==> src/rtl/uart_receiver_if.sv <==
// Host-side bundle of the UART receive stage: serial line, baud/format control,
// and the holding-register read handshake with its status word.
interface uart_receiver_if;
  logic        RX;
  logic [15:0] Baud_Divisor;
  logic [7:0]  Receiver_Control;
  logic        RX_Read;
  logic [8:0]  RX_Data;
  logic        RX_Full;
  logic [3:0]  Receiver_Status;

  modport master (
    output RX, Baud_Divisor, Receiver_Control, RX_Read,
    input  RX_Data, RX_Full, Receiver_Status
  );

  modport slave (
    input  RX, Baud_Divisor, Receiver_Control, RX_Read,
    output RX_Data, RX_Full, Receiver_Status
  );
endinterface

==> src/rtl/uart_receiver.sv <==
// UART receive stage: 16x oversampled start/data/parity/stop recovery into a
// single-entry holding register with sticky parity, framing and overrun flags.
// Written for a 100 MHz system clock; the clock frequency does not affect behaviour.
module uart_receiver (
  input  logic           clk,
  input  logic           rst,
  uart_receiver_if.slave bus
);

  typedef enum logic [2:0] {IDLE, START, DATA, PARITY, STOP} state_t;

  state_t      state, state_next;
  logic        rx_meta, rx_s, rx_prev;
  logic [15:0] div_cnt, div_eff;
  logic        tick, sample;
  logic [3:0]  os_cnt, bit_idx, nbits;
  logic        stop_idx;
  logic [8:0]  shift;
  logic        pe_pending, fe_pending;
  logic        enable, par_en, two_stop;
  logic        start_det, complete, pe_hit, fe_hit;
  logic [8:0]  rx_data;
  logic        rx_full, pe_flag, fe_flag, ovr_flag;

  assign enable   = bus.Receiver_Control[0];
  assign par_en   = bus.Receiver_Control[5];
  assign two_stop = (bus.Receiver_Control[7:6] == 2'b10);
  assign nbits    = (bus.Receiver_Control[4:1] >= 4'd5 && bus.Receiver_Control[4:1] <= 4'd9)
                    ? bus.Receiver_Control[4:1] : 4'd8;
  assign div_eff  = (bus.Baud_Divisor == 16'd0) ? 16'd1 : bus.Baud_Divisor;
  assign tick     = (div_cnt >= div_eff - 16'd1);
  assign sample   = tick && (os_cnt == 4'd7);

  // Synchronizer and edge register reset high so reset release never looks like a start edge.
  always_ff @(posedge clk or posedge rst) begin
    if (rst) begin
      rx_meta <= 1'b1;
      rx_s    <= 1'b1;
      rx_prev <= 1'b1;
    end else begin
      // NOTE: sequential state uses non-blocking (<=) so every flop samples pre-edge values.
      rx_meta <= bus.RX;
      rx_s    <= rx_meta;
      rx_prev <= rx_s;
    end
  end

  // Baud tick divider, restarted on start detection so ticks are phase-aligned to the start bit.
  always_ff @(posedge clk or posedge rst) begin
    if (rst)                            div_cnt <= '0;
    else if (!enable || start_det || tick) div_cnt <= '0;
    else                                div_cnt <= div_cnt + 16'd1;
  end

  always_ff @(posedge clk or posedge rst) begin
    if (rst) state <= IDLE;
    else     state <= state_next;
  end

  always_comb begin
    // NOTE: every output gets a default first so no path leaves it unassigned (no latches).
    state_next = state;
    start_det  = 1'b0;
    complete   = 1'b0;
    pe_hit     = 1'b0;
    fe_hit     = 1'b0;
    unique case (state)
      IDLE: if (rx_prev && !rx_s) begin
        start_det  = 1'b1;
        state_next = START;
      end
      START: if (sample) state_next = rx_s ? IDLE : DATA;
      DATA: if (sample && bit_idx == nbits - 4'd1) state_next = par_en ? PARITY : STOP;
      PARITY: if (sample) begin
        pe_hit     = (rx_s != ^shift);
        state_next = STOP;
      end
      STOP: if (sample) begin
        fe_hit = !rx_s;
        if (!two_stop || stop_idx) begin
          complete   = 1'b1;
          state_next = IDLE;
        end
      end
      default: state_next = IDLE;
    endcase
    if (!enable) begin
      state_next = IDLE;
      start_det  = 1'b0;
      complete   = 1'b0;
      pe_hit     = 1'b0;
      fe_hit     = 1'b0;
    end
  end

  always_ff @(posedge clk or posedge rst) begin
    if (rst) begin
      os_cnt     <= '0;
      bit_idx    <= '0;
      stop_idx   <= 1'b0;
      shift      <= '0;
      pe_pending <= 1'b0;
      fe_pending <= 1'b0;
    end else if (!enable || start_det) begin
      os_cnt     <= '0;
      bit_idx    <= '0;
      stop_idx   <= 1'b0;
      pe_pending <= 1'b0;
      fe_pending <= 1'b0;
      if (start_det) shift <= '0;
    end else if (state != IDLE) begin
      if (tick) os_cnt <= os_cnt + 4'd1;
      if (sample && state == DATA) begin
        shift[bit_idx] <= rx_s;
        bit_idx        <= bit_idx + 4'd1;
      end
      if (sample && state == STOP) stop_idx <= 1'b1;
      if (pe_hit) pe_pending <= 1'b1;
      if (fe_hit) fe_pending <= 1'b1;
    end
  end

  // Holding register: a read in the completion cycle frees the slot for the new character.
  always_ff @(posedge clk or posedge rst) begin
    if (rst) begin
      rx_data  <= '0;
      rx_full  <= 1'b0;
      pe_flag  <= 1'b0;
      fe_flag  <= 1'b0;
      ovr_flag <= 1'b0;
    end else if (complete) begin
      if (!rx_full || bus.RX_Read) begin
        rx_data  <= shift;
        rx_full  <= 1'b1;
        pe_flag  <= pe_pending;
        fe_flag  <= fe_pending || fe_hit;
        ovr_flag <= 1'b0;
      end else begin
        ovr_flag <= 1'b1;
      end
    end else if (bus.RX_Read && rx_full) begin
      rx_full  <= 1'b0;
      pe_flag  <= 1'b0;
      fe_flag  <= 1'b0;
      ovr_flag <= 1'b0;
    end
  end

  assign bus.RX_Data         = rx_data;
  assign bus.RX_Full         = rx_full;
  assign bus.Receiver_Status = {ovr_flag, fe_flag, pe_flag, state != IDLE};

endmodule

==> src/flat_wrapper.sv <==
// flat-port wrapper written by rule: the top's interface ports become plain ports
module uart_receiver_flat 
  (clk, rst, bus_RX, bus_Baud_Divisor, bus_Receiver_Control, bus_RX_Read, bus_RX_Data, bus_RX_Full, bus_Receiver_Status);
  uart_receiver_if bus_i ();
  input  logic clk;
  input  logic rst;
  input wire logic [$bits(bus_i.RX)-1:0] bus_RX;
  input wire logic [$bits(bus_i.Baud_Divisor)-1:0] bus_Baud_Divisor;
  input wire logic [$bits(bus_i.Receiver_Control)-1:0] bus_Receiver_Control;
  input wire logic [$bits(bus_i.RX_Read)-1:0] bus_RX_Read;
  output wire logic [$bits(bus_i.RX_Data)-1:0] bus_RX_Data;
  output wire logic [$bits(bus_i.RX_Full)-1:0] bus_RX_Full;
  output wire logic [$bits(bus_i.Receiver_Status)-1:0] bus_Receiver_Status;
  assign bus_i.RX = bus_RX;
  assign bus_i.Baud_Divisor = bus_Baud_Divisor;
  assign bus_i.Receiver_Control = bus_Receiver_Control;
  assign bus_i.RX_Read = bus_RX_Read;
  assign bus_RX_Data = bus_i.RX_Data;
  assign bus_RX_Full = bus_i.RX_Full;
  assign bus_Receiver_Status = bus_i.Receiver_Status;
  uart_receiver u_core (.clk(clk), .rst(rst), .bus(bus_i));
endmodule
==> config.mk <==
export PLATFORM = ihp-sg13g2
export DESIGN_NAME = uart_receiver_flat
export DESIGN_NICKNAME = d
export VERILOG_FILES = /design/src/rtl/uart_receiver_if.sv /design/src/rtl/uart_receiver.sv /design/src/flat_wrapper.sv
export SDC_FILE = /design/constraint.sdc
export NUM_CORES = 1
export LEC_CHECK = 0
export ABC_AREA = 1
export BUFFER_PORTS_ARGS = -buffer_cell sg13g2_buf_2
export CORE_ASPECT_RATIO = 1.1
export CORE_UTILIZATION = 59
export CTS_CLUSTER_SIZE = 6
export DETAILED_ROUTE_END_ITERATION = 10
export PLACE_DENSITY = 0.79
export SKIP_CTS_REPAIR_TIMING = 1
export SLEW_MARGIN = 0
export SYNTH_ARGS = -nofsm -noshare
export SYNTH_HDL_FRONTEND = slang
export SYNTH_SLANG_ARGS = --single-unit
export TNS_END_PERCENT = 1
==> constraint.sdc <==
create_clock -name clk -period 2.78 [get_ports clk]
set_input_delay 0.278 -clock clk [delete_from_list [all_inputs] [get_ports clk]]
set_output_delay 0.278 -clock clk [all_outputs]
set_load 0.02 [all_outputs]
==> Word level (Yosys, flattened, before mapping) <==
Cells that the tools add are included.
{ "op_classes": {"n_addsub": 5, "n_lt_le_gt_ge": 5, "n_eq_ne": 16, "muxes": 57, "n_reduce_logical": 37} }
{ "ops": {"columns": ["op", "count"], "rows": [
  ["$mux W9", 4],
  ["$mux W1", 32],
  ["$mux W16", 2],
  ["$mux W4", 7],
  ["$mux W3", 8],
  ["$ne A3 B2 Y1 const B", 6],
  ["$add A16 B1 Y16 const B", 1],
  ["$ge A16 B16 Y1", 1],
  ["$logic_not A16 Y1", 1],
  ["$sub A16 B1 Y16 const B", 1],
  ["$pmux W3 S5", 1],
  ["$reduce_and A2 Y1", 7],
  ["$reduce_bool A2 Y1", 7],
  ["$bwmux W9", 1],
  ["$reduce_xor A9 Y1", 1],
  ["$add A4 B1 Y4 const B", 2],
  ["$logic_and A1 B1 Y1", 8],
  ["$eq A3 B2 Y1 const B", 2],
  ["$reduce_and A6 Y1", 1],
  ["$logic_or A1 B1 Y1", 5],
  ["$lt A4 B5 Y1 const B", 1],
  ["$demux W1 S4", 1],
  ["$eq A4 B3 Y1 const B", 1],
  ["$eq A4 B4 Y1", 1],
  ["other kinds (15)", 18]
]} }
{ "totals": {"register_bits": 55, "inputBits": 28, "output_inout_bits": 14, "elab_cells": 136} }

==> Logic depth before layout (Yosys ltp) <==
Gate-level depths: netlist of the first run.
{ "logic_depth": {"depth_word": 11, "mapped_depth": 28, "mapped_depth_nobuf": 25} }

==> Worst setup path after synthesis of the first run <==
No wires, ideal clock.
{ "synth_path": {"path_kind": "input to register", "from": "input bus_Baud_Divisor[13]", "to": "register u_core.fe_flag", "setup_ns": 0.119, "arrival_time_ns": 1.903, "required_ns": 2.661, "path_slack_ns": 0.758, "cell_stages": 27, "path_buffers": 4, "cell_sequence": "inv_2 -> nand2b_1 -> nor2_1 -> nand3_1 -> buf_4 -> nand2b_2 -> nor2_2 -> nand2_2 -> nor2_2 -> nand2_2 -> nor2_2 -> inv_2 -> nor2_2 -> inv_1 -> a21o_1 -> nand2_1 -> nand3_1 -> nor2_2 -> nand2_2 -> nand2_2 -> and2_1 -> buf_8 -> nand3_1 -> buf_4 -> buf_8 -> nand3_1 -> nand2_1"} }
{ "synth_between": {"elab_chain_len": 11, "word_cells_on_any_way": 17, "classes_between": "add/sub (1); order compare (1); eq/ne (1); mux (9); reduce/logical (5)"} }
{ "synth_rtl": {"columns": ["item", "line", "source"], "rows": [
  ["start, declared", "flat_wrapper.sv:8", "input wire logic [$bits(bus_i.Baud_Divisor)-1:0] bus_Baud_Divisor;"],
  ["$logic_not A16 Y1", "uart_receiver.sv:30", "assign div_eff = (bus.Baud_Divisor == 16'd0) ? 16'd1 : bus.Baud_Divisor;"],
  ["$mux W16 *", "uart_receiver.sv:30", null],
  ["$sub A16 B1 Y16 *", "uart_receiver.sv:31", "assign tick = (div_cnt >= div_eff - 16'd1);"],
  ["$ge A16 B16 Y1 *", "uart_receiver.sv:31", null],
  ["$logic_and A1 B1 Y1 *", "uart_receiver.sv:32", "assign sample = tick && (os_cnt == 4'd7);"],
  ["$mux W1", "uart_receiver.sv:78", "STOP: if (sample) begin"],
  ["$mux W1", "uart_receiver.sv:67", "unique case (state)"],
  ["$mux W1", "uart_receiver.sv:87", "if (!enable) begin"],
  ["$logic_or A1 B1 Y1", "uart_receiver.sv:136", "fe_flag <= fe_pending || fe_hit;"],
  ["$mux W1", "uart_receiver.sv:132", "if (!rx_full || bus.RX_Read) begin"],
  ["$mux W1", "uart_receiver.sv:131", "end else if (complete) begin"],
  ["end signal, assigned", "uart_receiver.sv:136", null],
  ["end, declared", "uart_receiver.sv:23", "logic rx_full, pe_flag, fe_flag, ovr_flag;"]
]} }
Mark *: on every way between the ends. The rest lies on a longest branch, timed or not. The select of a mux whose other input is x is not followed.
A chain may end at the register's enable or synchronous reset.

==> Worst setup path after layout of the first run <==
{ "layout_path": {"from": "input bus_Baud_Divisor[1]", "to": "register u_core.rx_data[5] (netlist: u_core.bus.RX_Data[5])"} }
{ "layout_between": {"elab_chain_len": 9} }
{ "layout_rtl": {"columns": ["item", "line", "source"], "rows": [
  ["$logic_not A16 Y1", "uart_receiver.sv:30", null],
  ["$mux W16 *", "uart_receiver.sv:30", null],
  ["$sub A16 B1 Y16 *", "uart_receiver.sv:31", null],
  ["$ge A16 B16 Y1 *", "uart_receiver.sv:31", null],
  ["$logic_and A1 B1 Y1 *", "uart_receiver.sv:32", null],
  ["$mux W1 *", "uart_receiver.sv:78", null],
  ["$mux W1 *", "uart_receiver.sv:67", null],
  ["$mux W1 *", "uart_receiver.sv:87", null],
  ["$reduce_and A2 Y1 (no line) *", null, null],
  ["end signal, assigned", "uart_receiver.sv:133", "rx_data <= shift;"],
  ["end, declared", "uart_receiver.sv:22", "logic [8:0] rx_data;"]
]} }
Mark *: on every way between the ends. The rest lies on a longest branch, timed or not.

==> impl_metrics.env, run 1 <==
export IMPL_end_kind="register"
export IMPL_synth_nets=507
export IMPL_critical_path_depth=25
export IMPL_metal3WireLength_um=4138
export IMPL_yosys_area_top_type_share=0.4285
export IMPL_synth_seq_cells=55
export IMPL_drtIter0Drc=214
export IMPL_grt_overflow_total=0
export IMPL_final_antenna_net_count=0
export IMPL_drive_gt1_frac=0.1297
export IMPL_synthCells=479
export IMPL_leakage_nw=251.5
export IMPL_first_pass_iters=4
export IMPL_ir_drop_mv=4.227
export IMPL_htreeDepth=3
export IMPL_cts_buffers_inserted=9
export IMPL_fillers=579
export IMPL_die_x_um=133.4
export IMPL_nWellTaps=0
export IMPL_outcome="finished, final reports clean"
export IMPL_crit_top_cell="nand2_1"
export IMPL_grt_setup_unrepaired="no"
export IMPL_finalClockSkew_ps=6.356
export IMPL_synth_cell_type_count=26
export IMPL_synth_warnings=1
export IMPL_crit_slowest_cell="nand3_1"
export IMPL_wl_metal2_um=5225
export IMPL_areaGrowthSynthToFinish_pct=6.520
export IMPL_clkSlewWorstSetupHoldPaths_ps=50
export IMPL_drt_total_wl_um=9553
export IMPL_grt_first_pass_wirelength_um=16200
export IMPL_drv_slew=0
export IMPL_endpoint="u_core.bus.RX_Data[5]"
export IMPL_row_count=28
export IMPL_antenna_found_initial=0
export IMPL_drv_fanout=0
export IMPL_nets=561
export IMPL_synth_largest_area_cell="dfrbpq_1"
export IMPL_rr_worst_depth=18
export IMPL_synth_area_mm2=0.006289
export IMPL_cts_root_buf="buf_4"
export IMPL_worstSetupStartpoint="bus_Baud_Divisor[1]"
export IMPL_min_delay_path_class="input pin to register"
export IMPL_worst_path_buf_inv=2
export IMPL_avgSynthCellArea_um2=13.13
export IMPL_cts_buffer_depth=2
export IMPL_grt_max_degree=9
export IMPL_coreArea_mm2=0.01036
export IMPL_cp_max_fo=8
export IMPL_ioPinCount=42
export IMPL_yosys_top_cells_area="dfrbpq_1 (43%), nand2_1 (12%), nor2_1 (6.8%)"
export IMPL_via_per_inst=5.590
export IMPL_synth_seq_area_share=0.4285
export IMPL_crit_reg2reg_launch="u_core.div_cnt[0]"
export IMPL_cts_sinks=55
export IMPL_whs_ps=150.0
export IMPL_ff2ff_setup_slack_ps=880
export IMPL_route_vias_total=2974
export IMPL_tns_ps=0
export IMPL_wl_metal4_um=189
export IMPL_grt_pass1_vias=2929
export IMPL_max_slew_worst_pin_slew_ps=311.3
export IMPL_wire_per_inst_um=17.96
export IMPL_power_density_mw_per_mm2=244.7
export IMPL_hold_depth=2
export IMPL_routabilityCongestion=0.4869
export IMPL_diodes=0
export IMPL_clk_latency_ps=230
export IMPL_fp_dieArea_mm2=0.01912
export IMPL_period_needed_ps=2416
export IMPL_drc=0
export IMPL_fmax_mhz=413.9
export IMPL_start_util=0.6068
export IMPL_max_stage_delay_ps=280
export IMPL_crit_path_start_kind="input pin"
export IMPL_io_buffer_count=41
export IMPL_hold_violations=0
export IMPL_setup_violations=0
export IMPL_finalCritPeriodShare=0.8691
export IMPL_slew_headroom=0.8758
export IMPL_dpl_hpwl_um=7902
export IMPL_critical_path_class="input pin to register"
export IMPL_cts_tree="built"
export IMPL_cp_required_ps=2870
export IMPL_die_h_um=143.3
export IMPL_max_cap_violations=0
export IMPL_grt_total_usage=0.07237
export IMPL_critPathArrivalTime_ps=2510
export IMPL_r2r_end="u_core.div_cnt[15]"
export IMPL_cpLargestDelayFamily="simple AND/OR/NAND/NOR gates"
cells in the mapped netlist:
master and number:
dfrbpq_1 55, xor2_1 4, nand2b_1 14, a21oi_1 16
buf_4 2, nor2_1 59, xnor2_1 15, nand2_1 102
nand2_2 6, inv_1 64, nand2b_2 2, nor3_1 24
nand3_1 35, inv_2 4, nand4_1 11, buf_1 10
a21o_1 2, buf_8 6, nor2_2 7, nand3b_1 5
or2_1 1, nor2b_1 7, o21ai_1 20, mux2_1 1
a22oi_1 4, and2_1 3
metrics by stage:
step / setup slack [ps] / cells / power, mW / instance area [um2] / util
6_report: 363.9 / 532 / 1.639 / 6699 / 0.6464
2_1_floorplan: 757.6 / 479 / 1.323 / 6289 / -
4_1_cts: 381.1 / 532 / 1.648 / 6699 / 0.6464
3_3_place_gp: 279.3 / 522 / 1.368 / 6563 / 0.6332
3_5_place_dp: 146.6 / 522 / 1.378 / 6563 / 0.6332
5_1_grt: 81.46 / 532 / 1.702 / 6699 / 0.6464
layout make-up:
cell class,count,area [um2],area share
inverters,68,377.4,0.05634
repair buffers,61,517.1,0.07719
flip-flops and latches,55,2694,0.4022
clock inverters,1,5.443,0.0008126
multi-input cells,338,2974,0.4439
clock buffers,9,130.6,0.01950
worst min path at each step:
stage	start	to	slack, ps
after global placement	u_core.rx_meta	u_core.rx_s	190
final	bus_RX	u_core.rx_meta	150
after detailed placement	u_core.rx_meta	u_core.rx_s	190
after global routing	bus_RX	u_core.rx_meta	120
after floorplan	u_core.rx_meta	u_core.rx_s	180
after CTS	bus_RX	u_core.rx_meta	140
kinds of logic after synthesis:
family	count (synthesis)	synth area share
compound gates	42	0.06287
mux	1	0.002885
xor+xnor	19	0.04386
simple gates	276	0.3633
flops	55	0.4285
buf+inv	86	0.09868
power breakdown:
group          switching (mW)  internal, mW
Sequential             0.0278          1.12
Clock                   0.155         0.120
Combinational           0.133        0.0832
cell usage in the layout (no fill, tap or decap):
cell / netlist / final
nand2_1: 102 / 102
inv_1: 64 / 65
nor2_1: 59 / 59
dfrbpq_1: 55 / 55
buf_2: 0 / 41
nand3_1: 35 / 35
nor3_1: 24 / 24
o21ai_1: 20 / 20
buf_1: 10 / 20
a21oi_1: 16 / 16
xnor2_1: 15 / 15
nand2b_1: 14 / 14
nand4_1: 11 / 11
buf_4: 2 / 9
nor2_2: 7 / 7
nor2b_1: 7 / 7
nand2_2: 6 / 6
nand3b_1: 5 / 5
inv_2: 4 / 4
xor2_1: 4 / 4
a22oi_1: 4 / 4
and2_1: 3 / 3
nand2b_2: 2 / 2
a21o_1: 2 / 2
or2_1: 1 / 1
mux2_1: 1 / 1
routing by layer:
layer	global-route usage	vias to the layer above	part of all wire
Metal1	-	1659	-
Metal2	0.1854	1284	0.55
Metal3	0.1134	31	0.43
Metal4	0	0	0.020
Metal5	0	-	0
state kept, by name (all words and copies together), names as in the netlist:
signal / cells
u_core.bit_idx: 4
u_core.bus.RX_Data: 9
u_core.bus.RX_Full: 1
u_core.div_cnt: 16
u_core.fe_flag: 1
u_core.fe_pending: 1
u_core.os_cnt: 4
u_core.ovr_flag: 1
u_core.pe_flag: 1
u_core.pe_pending: 1
u_core.rx_meta: 1
u_core.rx_prev: 1
u_core.rx_s: 1
u_core.shift: 9
u_core.state: 3
u_core.stop_idx: 1
Note: power is estimated with default switching activity, not from simulation.
==> run 2: changes to the inputs <==
Settings changed: CORE_UTILIZATION 59 to 60, PLACE_DENSITY 0.79 to 0.8.
Clock period 2.78 ns to 3.1 ns, I/O delays scaled along.
==> impl_metrics.env, run 2 (same netlist as run 1, synthesis figures left out) <==
export IMPL_ff2ff_setup_slack_ps=1230
export IMPL_io_buffer_count=41
export IMPL_metal3WireLength_um=4070
export IMPL_start_util=0.6128
export IMPL_ir_drop_mv=2.656
export IMPL_areaGrowthSynthToFinish_pct=6.520
export IMPL_drv_fanout=0
export IMPL_critPathArrivalTime_ps=2430
export IMPL_diodes=0
export IMPL_pwr_share_clk=0.171
export IMPL_largest_reg_flops=16
export IMPL_coreArea_mm2=0.01026
export IMPL_cp_required_ps=3210
export IMPL_cts_root_buf="buf_4"
export IMPL_leakage_nw=247.9
export IMPL_wire_per_inst_um=17.33
export IMPL_cts_tree="built"
export IMPL_r2r_end="u_core.div_cnt[15]"
export IMPL_grt_pass1_vias=2997
export IMPL_largest_register="u_core.div_cnt"
export IMPL_period_needed_ps=2327
export IMPL_min_delay_path_class="input pin to register"
export IMPL_nets=561
export IMPL_p_sw_uw=286.7
export IMPL_crit_reg2reg_launch="u_core.div_cnt[0]"
export IMPL_fmax_mhz=429.7
export IMPL_hold_depth=2
export IMPL_clk_latency_ps=240
export IMPL_die_x_um=132.6
export IMPL_clkSlewWorstSetupHoldPaths_ps=50
export IMPL_min_to="u_core.rx_meta"
export IMPL_total_power_mw=1.473
export IMPL_final_common_cell="nand2_1"
export IMPL_final_antenna_net_count=0
export IMPL_p_int_mw=1.186
export IMPL_drv_slew=0
export IMPL_finalClockSkew_ps=9.500
export IMPL_finalCritPeriodShare=0.7507
export IMPL_final_cell_mix="nand2_1 (102), inv_1 (65), nor2_1 (59), dfrbpq_1 (55), buf_2 (41)"
export IMPL_power_density_mw_per_mm2=219.9
export IMPL_first_pass_iters=4
export IMPL_drt_total_wl_um=9219
export IMPL_slew_headroom=0.8899
export IMPL_p_comb_frac=0.130
export IMPL_tns_ps=0
export IMPL_rr_worst_depth=18
export IMPL_drive_gt1_frac=0.1297
export IMPL_htreeDepth=3
export IMPL_fp_dieArea_mm2=0.01888
export IMPL_cts_buffer_depth=2
export IMPL_hold_start="bus_RX"
export IMPL_max_cap_violations=0
export IMPL_pwr_share_seq=0.699
export IMPL_max_slew_worst_pin_slew_ps=276.1
export IMPL_drc=0
export IMPL_outcome="finished, final reports clean"
export IMPL_ioPinCount=42
export IMPL_grt_total_usage=0.07050
export IMPL_setup_violations=0
export IMPL_cp_max_fo=8
export IMPL_cts_sinks=55
export IMPL_dpl_hpwl_um=7519
export IMPL_switching_share=0.1946
export IMPL_via_per_inst=5.630
export IMPL_wl_metal2_um=4953
export IMPL_row_count=28
export IMPL_critical_path_class="input pin to register"
export IMPL_grt_max_degree=9
export IMPL_grt_overflow_total=0
export IMPL_antenna_found_initial=0
export IMPL_route_vias_total=2995
export IMPL_hold_violations=0
export IMPL_crit_path_start_kind="input pin"
export IMPL_die_h_um=142.4
export IMPL_grt_setup_unrepaired="no"
export IMPL_wl_metal4_um=195
export IMPL_grt_first_pass_wirelength_um=15490
export IMPL_drtIter0Drc=178
export IMPL_end_kind="register"
export IMPL_nWellTaps=0
export IMPL_routabilityCongestion=0.4854
export IMPL_cts_buffers_inserted=9
run 2: cell counts in the layout (fill, tap and decap cells not counted):
Identical to the previous run, type by type.
run 2: worst max-delay path by stage:
stage	cells past startpoint	slack (ps)	startpoint	endpoint
2_1_floorplan	27	1050	bus_Baud_Divisor[13]	u_core.fe_flag
3_3_place_gp	25	610	bus_Baud_Divisor[1]	u_core.bus.RX_Data[2]
3_5_place_dp	26	520	bus_Baud_Divisor[1]	u_core.bus.RX_Data[6]
4_1_cts	25	760	bus_Baud_Divisor[1]	u_core.bus.RX_Data[0]
5_1_grt	25	500	bus_Baud_Divisor[1]	u_core.bus.RX_Data[0]
6_report	25	770	bus_Baud_Divisor[1]	u_core.bus.RX_Data[0]
run 2: cell type report:
class                   count  area [um2]
repair buffers             61       517.1
clock inverters             1       5.443
multi-input cells         338        2974
inverters                  68       377.4
flip-flops and latches     55        2694
fillers                   547        3563
clock buffers               9       130.6
run 2: worst max-delay path: stages:
cell	delay [ps]
buf_2	70
nor2_2	110
nand2_2	90
nor2_2	60
nand3_1	250
nand2b_2	120
xor2_1	150
nand2_1	60
nand2_1	40
nor2_1	40
nand2_1	30
nand2_1	50
nand2_1	30
nand2_1	40
nand2_1	40
nand2_1	50
nand2_1	30
nand2_1	50
nand2_1	40
nand2_2	60
nand2_2	40
and2_1	140
nand3_1	240
buf_1	190
o21ai_1	100
run 2: through the flow:
stage / instances / area (um2) / utilization / hold slack, ps / worst slack, ps
6_report: 532 / 6699 / 0.6528 / 176.2 / 772.9
5_1_grt: 532 / 6699 / 0.6528 / 154.9 / 498.8
4_1_cts: 532 / 6699 / 0.6528 / 163.8 / 763.3
3_5_place_dp: 522 / 6563 / 0.6395 / 186.2 / 522.7
3_3_place_gp: 522 / 6563 / 0.6395 / 185.6 / 614.1
2_1_floorplan: 479 / 6289 / - / 183.6 / 1046
run 2: routing by layer:
metal   up-vias  part of all wire  global-route usage
Metal5        -                 0                   0
Metal1     1656                 -                   -
Metal2     1303              0.54              0.1738
Metal4        0             0.021           0.0005111
Metal3       36              0.44              0.1153
run 2: power groups by stage:
| stage | Combinational (mW) | Sequential [mW] | Clock, mW |
|---|---|---|---|
| 2_1_floorplan | 0.155 | 1.03 | 0 |
| 3_3_place_gp | 0.186 | 1.04 | 0 |
| 3_5_place_dp | 0.191 | 1.04 | 0 |
| 4_1_cts | 0.192 | 1.03 | 0.257 |
| 5_1_grt | 0.217 | 1.03 | 0.278 |
| 6_report | 0.192 | 1.03 | 0.252 |
